<file path="src/rtl/uart_pkg.sv">
// Shared types and constants for the UART transmit scheduler.
package uart_pkg;

  typedef enum logic [1:0] {
    IDLE      = 2'd0,
    WAIT_CTS  = 2'd1,
    WAIT_BUSY = 2'd2,
    WAIT_DONE = 2'd3
  } state_t;

  localparam int NUM_REQ         = 2;
  localparam int DATA_W          = 7;
  localparam int CNT_W           = 8;
  localparam int WDOG_CYCLES_DEF = 32;

endpackage

</file>
<file path="src/rtl/uart_tx_sched_if.sv">
// Requester, flow-control and transmitter signals of the UART transmit scheduler.
interface uart_tx_sched_if;
  import uart_pkg::*;

  logic [NUM_REQ-1:0] req_i;
  logic [DATA_W-1:0]  data0_i;
  logic [DATA_W-1:0]  data1_i;
  logic [NUM_REQ-1:0] ack_o;
  logic               cts;
  logic               rts;
  logic               tx_start;
  logic [DATA_W-1:0]  tx_data;
  logic               tx_empty;
  logic               err_o;
  logic               err_clr_i;
  logic [CNT_W-1:0]   sent_cnt;

  // master: requesters, peer and transmitter; slave: the scheduler
  modport master (
    output req_i, data0_i, data1_i, cts, tx_empty, err_clr_i,
    input  ack_o, rts, tx_start, tx_data, err_o, sent_cnt
  );

  modport slave (
    input  req_i, data0_i, data1_i, cts, tx_empty, err_clr_i,
    output ack_o, rts, tx_start, tx_data, err_o, sent_cnt
  );

endinterface

</file>
<file path="src/rtl/uart_rr_arb.sv">
// Two-way round-robin pick: on contention the requester that did not go last wins.
module uart_rr_arb
  import uart_pkg::*;
(
  input  logic [NUM_REQ-1:0] req,
  input  logic               last_grant,
  output logic               valid,
  output logic               winner
);

  always_comb begin
    valid  = |req;
    winner = 1'b0;
    if (req == 2'b11) winner = ~last_grant;
    else if (req[1])  winner = 1'b1;
  end

endmodule

</file>
<file path="src/rtl/uart_tx_sched.sv">
// Arbitrates two character requesters onto one UART transmitter with
// RTS/CTS flow control, a per-character watchdog and a completed-character count.
module uart_tx_sched
  import uart_pkg::*;
#(
  parameter int WDOG_CYCLES = WDOG_CYCLES_DEF
) (
  input logic            baud_clk,
  input logic            rst,
  uart_tx_sched_if.slave bus
);

  localparam logic [7:0] WDOG_LAST = 8'(WDOG_CYCLES - 1);

  state_t             state, state_nxt;
  logic [NUM_REQ-1:0] ack_r, ack_nxt;
  logic               rts_r, rts_nxt;
  logic               start_r, start_nxt;
  logic               err_r, err_nxt;
  logic [DATA_W-1:0]  data_r, data_nxt;
  logic [CNT_W-1:0]   cnt_r, cnt_nxt;
  logic [7:0]         wdog_r, wdog_nxt, wdog_inc;
  logic               grant_r, grant_nxt;
  logic               last_grant, last_nxt;
  logic               arb_valid, arb_winner, wdog_hit;

  uart_rr_arb u_arb (
    .req        (bus.req_i),
    .last_grant (last_grant),
    .valid      (arb_valid),
    .winner     (arb_winner)
  );

  // Abort fires on the edge where the count reaches WDOG_CYCLES-1.
  assign wdog_inc = wdog_r + 8'd1;
  assign wdog_hit = (wdog_inc == WDOG_LAST);

  always_comb begin
    state_nxt = state;
    ack_nxt   = '0;
    rts_nxt   = rts_r;
    start_nxt = 1'b0;
    err_nxt   = err_r & ~bus.err_clr_i;
    data_nxt  = data_r;
    cnt_nxt   = cnt_r;
    wdog_nxt  = wdog_r;
    grant_nxt = grant_r;
    last_nxt  = last_grant;
    unique case (state)
      IDLE: begin
        if (arb_valid) begin
          grant_nxt = arb_winner;
          data_nxt  = arb_winner ? bus.data1_i : bus.data0_i;
          ack_nxt   = arb_winner ? 2'b10 : 2'b01;
          rts_nxt   = 1'b1;
          state_nxt = WAIT_CTS;
        end
      end
      WAIT_CTS: begin
        if (bus.cts && bus.tx_empty) begin
          start_nxt = 1'b1;
          wdog_nxt  = '0;
          state_nxt = WAIT_BUSY;
        end
      end
      WAIT_BUSY: begin
        wdog_nxt = wdog_inc;
        if (wdog_hit) begin
          err_nxt   = 1'b1;
          rts_nxt   = 1'b0;
          last_nxt  = grant_r;
          state_nxt = IDLE;
        end else if (!bus.tx_empty) begin
          state_nxt = WAIT_DONE;
        end
      end
      WAIT_DONE: begin
        wdog_nxt = wdog_inc;
        if (bus.tx_empty) begin
          rts_nxt   = 1'b0;
          cnt_nxt   = cnt_r + 8'd1;
          last_nxt  = grant_r;
          state_nxt = IDLE;
        end else if (wdog_hit) begin
          err_nxt   = 1'b1;
          rts_nxt   = 1'b0;
          last_nxt  = grant_r;
          state_nxt = IDLE;
        end
      end
      default: state_nxt = IDLE;
    endcase
  end

  always_ff @(posedge baud_clk or posedge rst) begin
    if (rst) begin
      state      <= IDLE;
      ack_r      <= '0;
      rts_r      <= 1'b0;
      start_r    <= 1'b0;
      err_r      <= 1'b0;
      data_r     <= '0;
      cnt_r      <= '0;
      wdog_r     <= '0;
      grant_r    <= 1'b0;
      last_grant <= 1'b1;
    end else begin
      state      <= state_nxt;
      ack_r      <= ack_nxt;
      rts_r      <= rts_nxt;
      start_r    <= start_nxt;
      err_r      <= err_nxt;
      data_r     <= data_nxt;
      cnt_r      <= cnt_nxt;
      wdog_r     <= wdog_nxt;
      grant_r    <= grant_nxt;
      last_grant <= last_nxt;
    end
  end

  assign bus.ack_o    = ack_r;
  assign bus.rts      = rts_r;
  assign bus.tx_start = start_r;
  assign bus.err_o    = err_r;
  assign bus.tx_data  = data_r;
  assign bus.sent_cnt = cnt_r;

endmodule

</file>
<file path="src/flat_wrapper.sv">
// flat-port wrapper written by rule: the top's interface ports become plain ports
module uart_tx_sched_flat import uart_pkg::*;
#(
  parameter int WDOG_CYCLES = WDOG_CYCLES_DEF
)
  (baud_clk, rst, bus_req_i, bus_data0_i, bus_data1_i, bus_cts, bus_tx_empty, bus_err_clr_i, bus_ack_o, bus_rts, bus_tx_start, bus_tx_data, bus_err_o, bus_sent_cnt);
  uart_tx_sched_if bus_i ();
  input logic baud_clk;
  input logic rst;
  input wire logic [$bits(bus_i.req_i)-1:0] bus_req_i;
  input wire logic [$bits(bus_i.data0_i)-1:0] bus_data0_i;
  input wire logic [$bits(bus_i.data1_i)-1:0] bus_data1_i;
  input wire logic [$bits(bus_i.cts)-1:0] bus_cts;
  input wire logic [$bits(bus_i.tx_empty)-1:0] bus_tx_empty;
  input wire logic [$bits(bus_i.err_clr_i)-1:0] bus_err_clr_i;
  output wire logic [$bits(bus_i.ack_o)-1:0] bus_ack_o;
  output wire logic [$bits(bus_i.rts)-1:0] bus_rts;
  output wire logic [$bits(bus_i.tx_start)-1:0] bus_tx_start;
  output wire logic [$bits(bus_i.tx_data)-1:0] bus_tx_data;
  output wire logic [$bits(bus_i.err_o)-1:0] bus_err_o;
  output wire logic [$bits(bus_i.sent_cnt)-1:0] bus_sent_cnt;
  assign bus_i.req_i = bus_req_i;
  assign bus_i.data0_i = bus_data0_i;
  assign bus_i.data1_i = bus_data1_i;
  assign bus_i.cts = bus_cts;
  assign bus_i.tx_empty = bus_tx_empty;
  assign bus_i.err_clr_i = bus_err_clr_i;
  assign bus_ack_o = bus_i.ack_o;
  assign bus_rts = bus_i.rts;
  assign bus_tx_start = bus_i.tx_start;
  assign bus_tx_data = bus_i.tx_data;
  assign bus_err_o = bus_i.err_o;
  assign bus_sent_cnt = bus_i.sent_cnt;
  uart_tx_sched #(.WDOG_CYCLES(WDOG_CYCLES)) u_core (.baud_clk(baud_clk), .rst(rst), .bus(bus_i));
endmodule
</file>
<file path="config.mk">
export PLATFORM = ihp-sg13g2
export DESIGN_NAME = uart_tx_sched_flat
export DESIGN_NICKNAME = d
export VERILOG_FILES = /design/src/rtl/uart_pkg.sv /design/src/rtl/uart_tx_sched_if.sv /design/src/rtl/uart_rr_arb.sv /design/src/rtl/uart_tx_sched.sv /design/src/flat_wrapper.sv
export SDC_FILE = /design/constraint.sdc
export NUM_CORES = 1
export LEC_CHECK = 0
export BUFFER_PORTS_ARGS = -buffer_cell sg13g2_buf_2
export CAP_MARGIN = 40
export CORE_ASPECT_RATIO = 1.5
export CORE_UTILIZATION = 45
export CTS_CLUSTER_DIAMETER = 40
export DETAILED_ROUTE_END_ITERATION = 7
export MAX_ROUTING_LAYER = Metal4
export PLACE_DENSITY = 0.71
export SLEW_MARGIN = 10
export SYNTH_ARGS = -nofsm -noshare
export SYNTH_HDL_FRONTEND = slang
export SYNTH_SLANG_ARGS = --single-unit
</file>
<file path="constraint.sdc">
create_clock -name baud_clk -period 1.1 [get_ports baud_clk]
set_input_delay 0.22 -clock baud_clk [delete_from_list [all_inputs] [get_ports baud_clk]]
set_output_delay 0.22 -clock baud_clk [all_outputs]
set_load 0.02 [all_outputs]
</file>
==> reports/qor.csv, run 1 <==
metric,value,unit
area enclosed by the die boundary,12600,um^2
nets in the synthesized netlist,151,
clock edge transition at the registers on the reported setup and hold paths,40,ps
power density over the cells,1210,nW/um^2
"Setup violations, final",0,
CTS Buffer Depth,2,
Well Taps,0,
worst setup slack for register-to-register paths,120,ps
CTS Sinks,32,
TritonCTS Buffers,9,
number of cells in the finished layout apart from fillers,188,
worst-skew pair later-pin latency,220,ps
Port Buffer Count,40,
max-cap check violation count,0,
cell total after placement,179,
drt pass-1 iters,4,
depth of the most critical reg-to-reg path,5,
Post-DP HPWL,3740,um
portion of the clock cycle consumed by the worst path in the final layout,88.7,%
Ant. Diodes,0,
clock root buffer,buf_4,
Crit path largest cell delay,230,ps
sequential cell area fraction in the yosys report,59.1,%
post-synth top area cell,dfrbpq_1,
initial cell density of the core,46.8,%
destination of the critical timing path,u_core.bus.err_o$_DFF_PP0_,
crit path cell chain,nand3_1 > nor4_2 > buf_1 > nand3b_1 > o21ai_1,
Die Y,129,um
layout filler cell count,314,
maximum clock rate,1030,MHz
Yosys top cell area share,59.1,%
register bit count reported by yosys,32,
H-tree level count,3,
share of post-route cells with drive strength above 1,27.1,%
critical-path cell with the highest stage delay,dfrbpq_1,
clock share of power,14.2,%
unrepaired setup endpoints after global routing,false,
final estimated routing congestion in global placement,0.565,
Gate Count Post-Synth,130,
antenna violations before repair,0,
synth-to-layout area growth,21.0,%
post-synth cell types,24,
global-route wire length before repair,7250,um
time the worst path needs with I/O delays and setup,975,ps
total power of the final layout,0.00389,W
number of gates resized after CTS,0,
launching point of the worst reg2reg path,u_core.wdog_r[2]$_DFFE_PP0P_,
post-DR wirelength/cell,24.7,um
number of max-fanout violations in the final report,0,
endpoint arrival time on the critical path,1060,ps
Crit path required time,1190,ps
Total Nets Final,211,
Critical R2R Capture,u_core.bus.err_o$_DFF_PP0_,
"Warnings, synthesis",1,
overall overflow remaining after global route,0,
element type at the critical path end,flop,
worst setup path category,flop to flop,
total via count in the routed design,1088,
status,"finished, final reports clean",
largest net degree at the start of global routing,9,
headroom to the max-slew limit,90.9,%
maximum fanout along the worst path,5,
top cells by area in the synthesized netlist,"dfrbpq_1, mux2_1, xnor2_1",
Finished Core Util,56.7,%
Worst Max-Slew Pin Slew,228,ps
Worst Hold Margin,153,ps
count of standard-cell rows,24,
portion of total power attributed to sequential cells,60.2,%
peak supply drop,5.81,mV
number of hold violations in the final report,0,
CP Launch Point,u_core.wdog_r[2]$_DFFE_PP0P_,
Switching Fraction,24.8,%
Max Slew Vio Count,0,
Overall Global Routing Usage,7.77,%
number of DRC violations after detailed-routing iteration 0,91,
boundary pin count,41,
Synth Area per Inst,20.4,um^2
number of buffers inserted by hold repair at cts,0,
static leakage power,171,nW
cell-internal power,0.00292,W
Vias/cell,5.79,
via count of the first global-routing pass,1139,
maximum clock skew at final layout,3.48,ps
DIE WIDTH,97.7,um
aggregate negative setup slack,0,ps
core box area,5660,um^2
class of the tightest hold or removal check,primary input to flop,
reported net switching power,0.000965,W
combinational fraction of design power,25.6,%
number of post-CTS setup repair buffers,0,
cell area after synthesis,2650,um^2
Setup crit start kind,flop,
"antenna viol nets, final",0,
TritonCTS clock tree,built,
post-detailed-route DRC marker count,0,
routed wire length,4640,um
flip-flops by register name (all words and copies together) (netlist names), 2 cells and up:
signal               flops
u_core.wdog_r            8
u_core.bus.sent_cnt      8
u_core.bus.tx_data       7
u_core.bus.ack_o         2
u_core.state             2
final cells by class:
type	count	area [um^2]	area share [%]
multi-input cells	84	998	31.1
flip-flops and latches	32	1570	48.9
inverters	10	54.4	1.70
repair buffers	53	457	14.3
clock buffers	9	131	4.07
layer usage:
metal	global-route usage [%]	routed length [um]	vias up
Metal5	-	0	-
Metal1	-	-	591
Metal4	0	93	0
Metal3	7.93	1970	20
Metal2	15.3	2570	477
cell usage after synthesis:
cell and count:
and3_1 1, buf_2 1, nand3b_1 1, xnor2_1 11, buf_1 3, nand2b_1 3
a21o_1 2, nand3_1 3, nor2b_1 2, inv_1 10, nor2_1 3, and2_1 2
nor4_1 1, a22oi_1 4, a21oi_2 1, mux2_1 15, nand2_1 11, dfrbpq_1 32
nand4_1 4, or2_1 3, xor2_1 3, nor3_1 4, nor4_2 1, o21ai_1 9
placed cells by master (no fill, tap or decap), drive strengths merged, types with 4 or more instances in the layout:
cell type and count:
dfrbpq 32, a22oi 4, inv 10, o21ai 9
buf 62, nand4 4, mux2 15, nor3 4
nand2 11, xnor2 11
through the flow:
step	area [um^2]	setup slack, ps
3_5_place_dp	3080	61.6
4_1_cts	3210	125
6_report	3210	125
3_3_place_gp	3080	93.0
2_1_floorplan	2650	98.9
5_1_grt	3210	47.0
worst min-delay path by stage:
| stage | from | depth (start not counted) | endpoint |
|---|---|---|---|
| 6_report | bus_err_clr_i | 2 | u_core.bus.err_o$_DFF_PP0_ |
| 2_1_floorplan | u_core.wdog_r[6]$_DFFE_PP0P_ | 2 | u_core.wdog_r[6]$_DFFE_PP0P_ |
| 3_3_place_gp | u_core.bus.sent_cnt[7]$_DFFE_PP0P_ | 1 | u_core.bus.sent_cnt[7]$_DFFE_PP0P_ |
| 3_5_place_dp | u_core.bus.sent_cnt[7]$_DFFE_PP0P_ | 1 | u_core.bus.sent_cnt[7]$_DFFE_PP0P_ |
| 4_1_cts | bus_err_clr_i | 2 | u_core.bus.err_o$_DFF_PP0_ |
| 5_1_grt | bus_err_clr_i | 2 | u_core.bus.err_o$_DFF_PP0_ |
power groups by stage:
stage	Sequential, W	Combinational [W]	Clock, W
final	0.00234	0.000996	0.000550
after global routing	0.00238	0.00109	0.000616
after CTS	0.00234	0.00102	0.000567
after detailed placement	0.00236	0.00101	0
after global placement	0.00234	0.000982	0
after floorplan	0.00245	0.000535	0
cells by family (layout without fill, tap and decap cells):
group                  Yosys count  in the layout  share of synthesized area (%)
AO/OA/AOI/OAI                   16             16                           6.22
XOR/XNOR                        14             14                           7.67
buffers and inverters           14             72                           3.22
flip-flops                      32             32                           59.1
multiplexers                    15             15                           10.3
AND/OR/NAND/NOR                 39             39                           13.5
critical path, delay by kind of cell, from the launching register on:
kind	cells	cell delay (ps)
AO/OA/AOI/OAI	1	60
buffers and inverters	1	130
flip-flops	1	230
AND/OR/NAND/NOR	3	430
No activity file was read; power rests on OpenSTA's default activity.
==> inputs of run 2 (changes only) <==
- CORE_UTILIZATION: 45 -> 40
- PLACE_DENSITY: 0.71 -> 0.69
==> run 2 against run 1 <==
Sequential power about the same. Clock-buffer cell count unchanged. Critical path depth decreased by 1. Core utilization decreased by 6.6 points. Cell count decreased by 0.53%. Combinational power about the same. Final area increased by 0.96%. Sequential cell count unchanged. Global-route usage decreased by 0.57 points. Worst hold slack got worse by 5.5 ps. First-iteration DRC count decreased by 11%. Via count decreased by 3.4%.
==> reports/qor.csv, run 2 (synthesis gave the netlist of run 1 again) <==
metric,value,unit,change
"commonest non-fill, non-tap cells in the layout","buf_2, dfrbpq_1, mux2_1",,
global-route wire length before repair,7410,um,+2.2%
synth-to-layout area growth,22.2,%,
clock root buffer,buf_4,,
CTS Buffer Depth,2,,unchanged
max-cap check violation count,0,,unchanged
post-detailed-route DRC marker count,0,,unchanged
storage element area,1570,um^2,unchanged
Setup crit start kind,flop,,
routed wire length,4610,um,-0.58%
portion of the clock cycle consumed by the worst path in the final layout,90.9,%,+2.2 points
Die Y,135,um,+4.4%
via count of the first global-routing pass,1132,,-0.61%
class of the tightest hold or removal check,primary input to flop,,
CP Launch Point,u_core.wdog_r[2]$_DFFE_PP0P_,,
"Setup violations, final",0,,unchanged
number of hold violations in the final report,0,,unchanged
worst setup slack for register-to-register paths,100,ps,-20 ps
Finished Core Util,50.1,%,-6.6 points
total via count in the routed design,1051,,-3.4%
core box area,6460,um^2,+14%
layout filler cell count,373,,+19%
number of gates resized after CTS,0,,unchanged
power density over the cells,1210,nW/um^2,-0.49%
destination of the critical timing path,u_core.last_grant$_DFFE_PP1P_,,
clock edge transition at the registers on the reported setup and hold paths,40,ps,about the same
element type at the critical path end,flop,,
worst setup path category,flop to flop,,
initial cell density of the core,41.0,%,-5.8 points
Overall Global Routing Usage,7.20,%,-0.57 points
largest net degree at the start of global routing,9,,unchanged
depth of the most critical reg-to-reg path,4,,-1
Vias/cell,5.62,,-2.9%
maximum clock rate,1000,MHz,-2.4%
Critical R2R Capture,u_core.last_grant$_DFFE_PP1P_,,
static leakage power,219,nW,+28%
endpoint arrival time on the critical path,1100,ps,+40 ps
peak supply drop,4.94,mV,-15%
status,"finished, final reports clean",,
area of the multi-input gates,998,um^2,unchanged
number of buffers inserted by hold repair at cts,0,,unchanged
routing layer with the top usage in global route,Metal2,,
number of post-CTS setup repair buffers,0,,unchanged
Worst Max-Slew Pin Slew,206,ps,-22.3 ps
unrepaired setup endpoints after global routing,false,,
headroom to the max-slew limit,91.8,%,+0.89 points
number of max-fanout violations in the final report,0,,unchanged
post-DR wirelength/cell,24.6,um,about the same
TritonCTS Buffers,9,,unchanged
Port Buffer Count,40,,unchanged
worst-case setup slack after placement,67.8,ps,+6.21 ps
area enclosed by the die boundary,13700,um^2,+8.5%
overall overflow remaining after global route,0,,unchanged
drt pass-1 iters,4,,unchanged
most common library cell in the layout ignoring fill and taps,buf_2,,
global-route track usage on Metal4,0,%,unchanged
H-tree level count,3,,unchanged
number of DRC violations after detailed-routing iteration 0,81,,-11%
final estimated routing congestion in global placement,0.666,,+18%
Metal2 Usage GRT,14.3,%,-1.1 points
TritonCTS clock tree,built,,
Well Taps,0,,unchanged
maximum fanout along the worst path,5,,unchanged
CTS Sinks,32,,unchanged
launching point of the worst reg2reg path,u_core.wdog_r[2]$_DFFE_PP0P_,,
setup slack after layout,100,ps,-24.2 ps
antenna violations before repair,0,,unchanged
DIE WIDTH,101,um,+3.9%
share of post-route cells with drive strength above 1,29.4,%,+2.3 points
aggregate negative setup slack,0,ps,unchanged
source of the worst hold timing path,bus_err_clr_i,,
boundary pin count,41,,unchanged
"antenna viol nets, final",0,,unchanged
Post-DP HPWL,3770,um,+0.71%
time the worst path needs with I/O delays and setup,1000,ps,+24.2 ps
maximum clock skew at final layout,3.66,ps,+0.182 ps
Total Nets Final,210,,-0.47%
Crit path required time,1200,ps,about the same
count of standard-cell rows,26,,+8.3%
Ant. Diodes,0,,unchanged
Metal3 Resource Use GR,7.31,%,-0.62 points
worst-skew pair later-pin latency,210,ps,about the same
Max Slew Vio Count,0,,unchanged
-- run 2: changes by cell type in the layout (fill, tap and decap cells not counted) --
cell	delta
buf_1	-5
buf_8	+1
buf_4	+3
-- run 2: cell type report --
| cell class | instances | share of cell area (%) |
|---|---|---|
| Inverter | 10 | 1.68 |
| Clock buffer | 9 | 4.03 |
| Sequential cell | 32 | 48.4 |
| Timing Repair Buffer | 52 | 15.1 |
| Multi-Input combinational cell | 84 | 30.8 |
-- run 2: critical path: stages (launching register included) --
cell and delay, ps:
dfrbpq_1 230, nand3_1 130, nor4_2 230, o21ai_1 130, mux2_1 160
-- run 2: worst min-delay path by stage --
| stage | endpoint | slack (ps) | depth (start not counted) |
|---|---|---|---|
| after floorplan | u_core.wdog_r[6]$_DFFE_PP0P_ | 290 | 2 |
| after global placement | u_core.bus.sent_cnt[7]$_DFFE_PP0P_ | 270 | 1 |
| after detailed placement | u_core.bus.sent_cnt[7]$_DFFE_PP0P_ | 270 | 1 |
| after CTS | u_core.bus.err_o$_DFF_PP0_ | 140 | 2 |
| after global routing | u_core.bus.err_o$_DFF_PP0_ | 130 | 2 |
| final | u_core.bus.err_o$_DFF_PP0_ | 150 | 2 |
-- run 2: per-stage QoR --
step	std cells	area [um^2]	hold WS (ps)	power (W)
CTS	187	3240	145	0.00394
global placement	178	3110	273	0.00335
finish	187	3240	147	0.00390
detailed placement	178	3110	272	0.00339
global route	187	3240	132	0.00412
floorplan	130	2650	290	0.00299
-- run 2: power by group --
group,switching [W],total (W),internal (W)
sequential,0.000191,0.00232,0.00213
clock,0.000249,0.000547,0.000298
combinational,0.000525,0.00103,0.000507
total,0.000965,0.00390,0.00294
-- run 2: layer usage --
metal | routed length [um] | up-vias
Metal1 | - | 587
Metal2 | 2720 | 453
Metal3 | 1860 | 11
Metal4 | 25 | 0
Metal5 | 0 | -
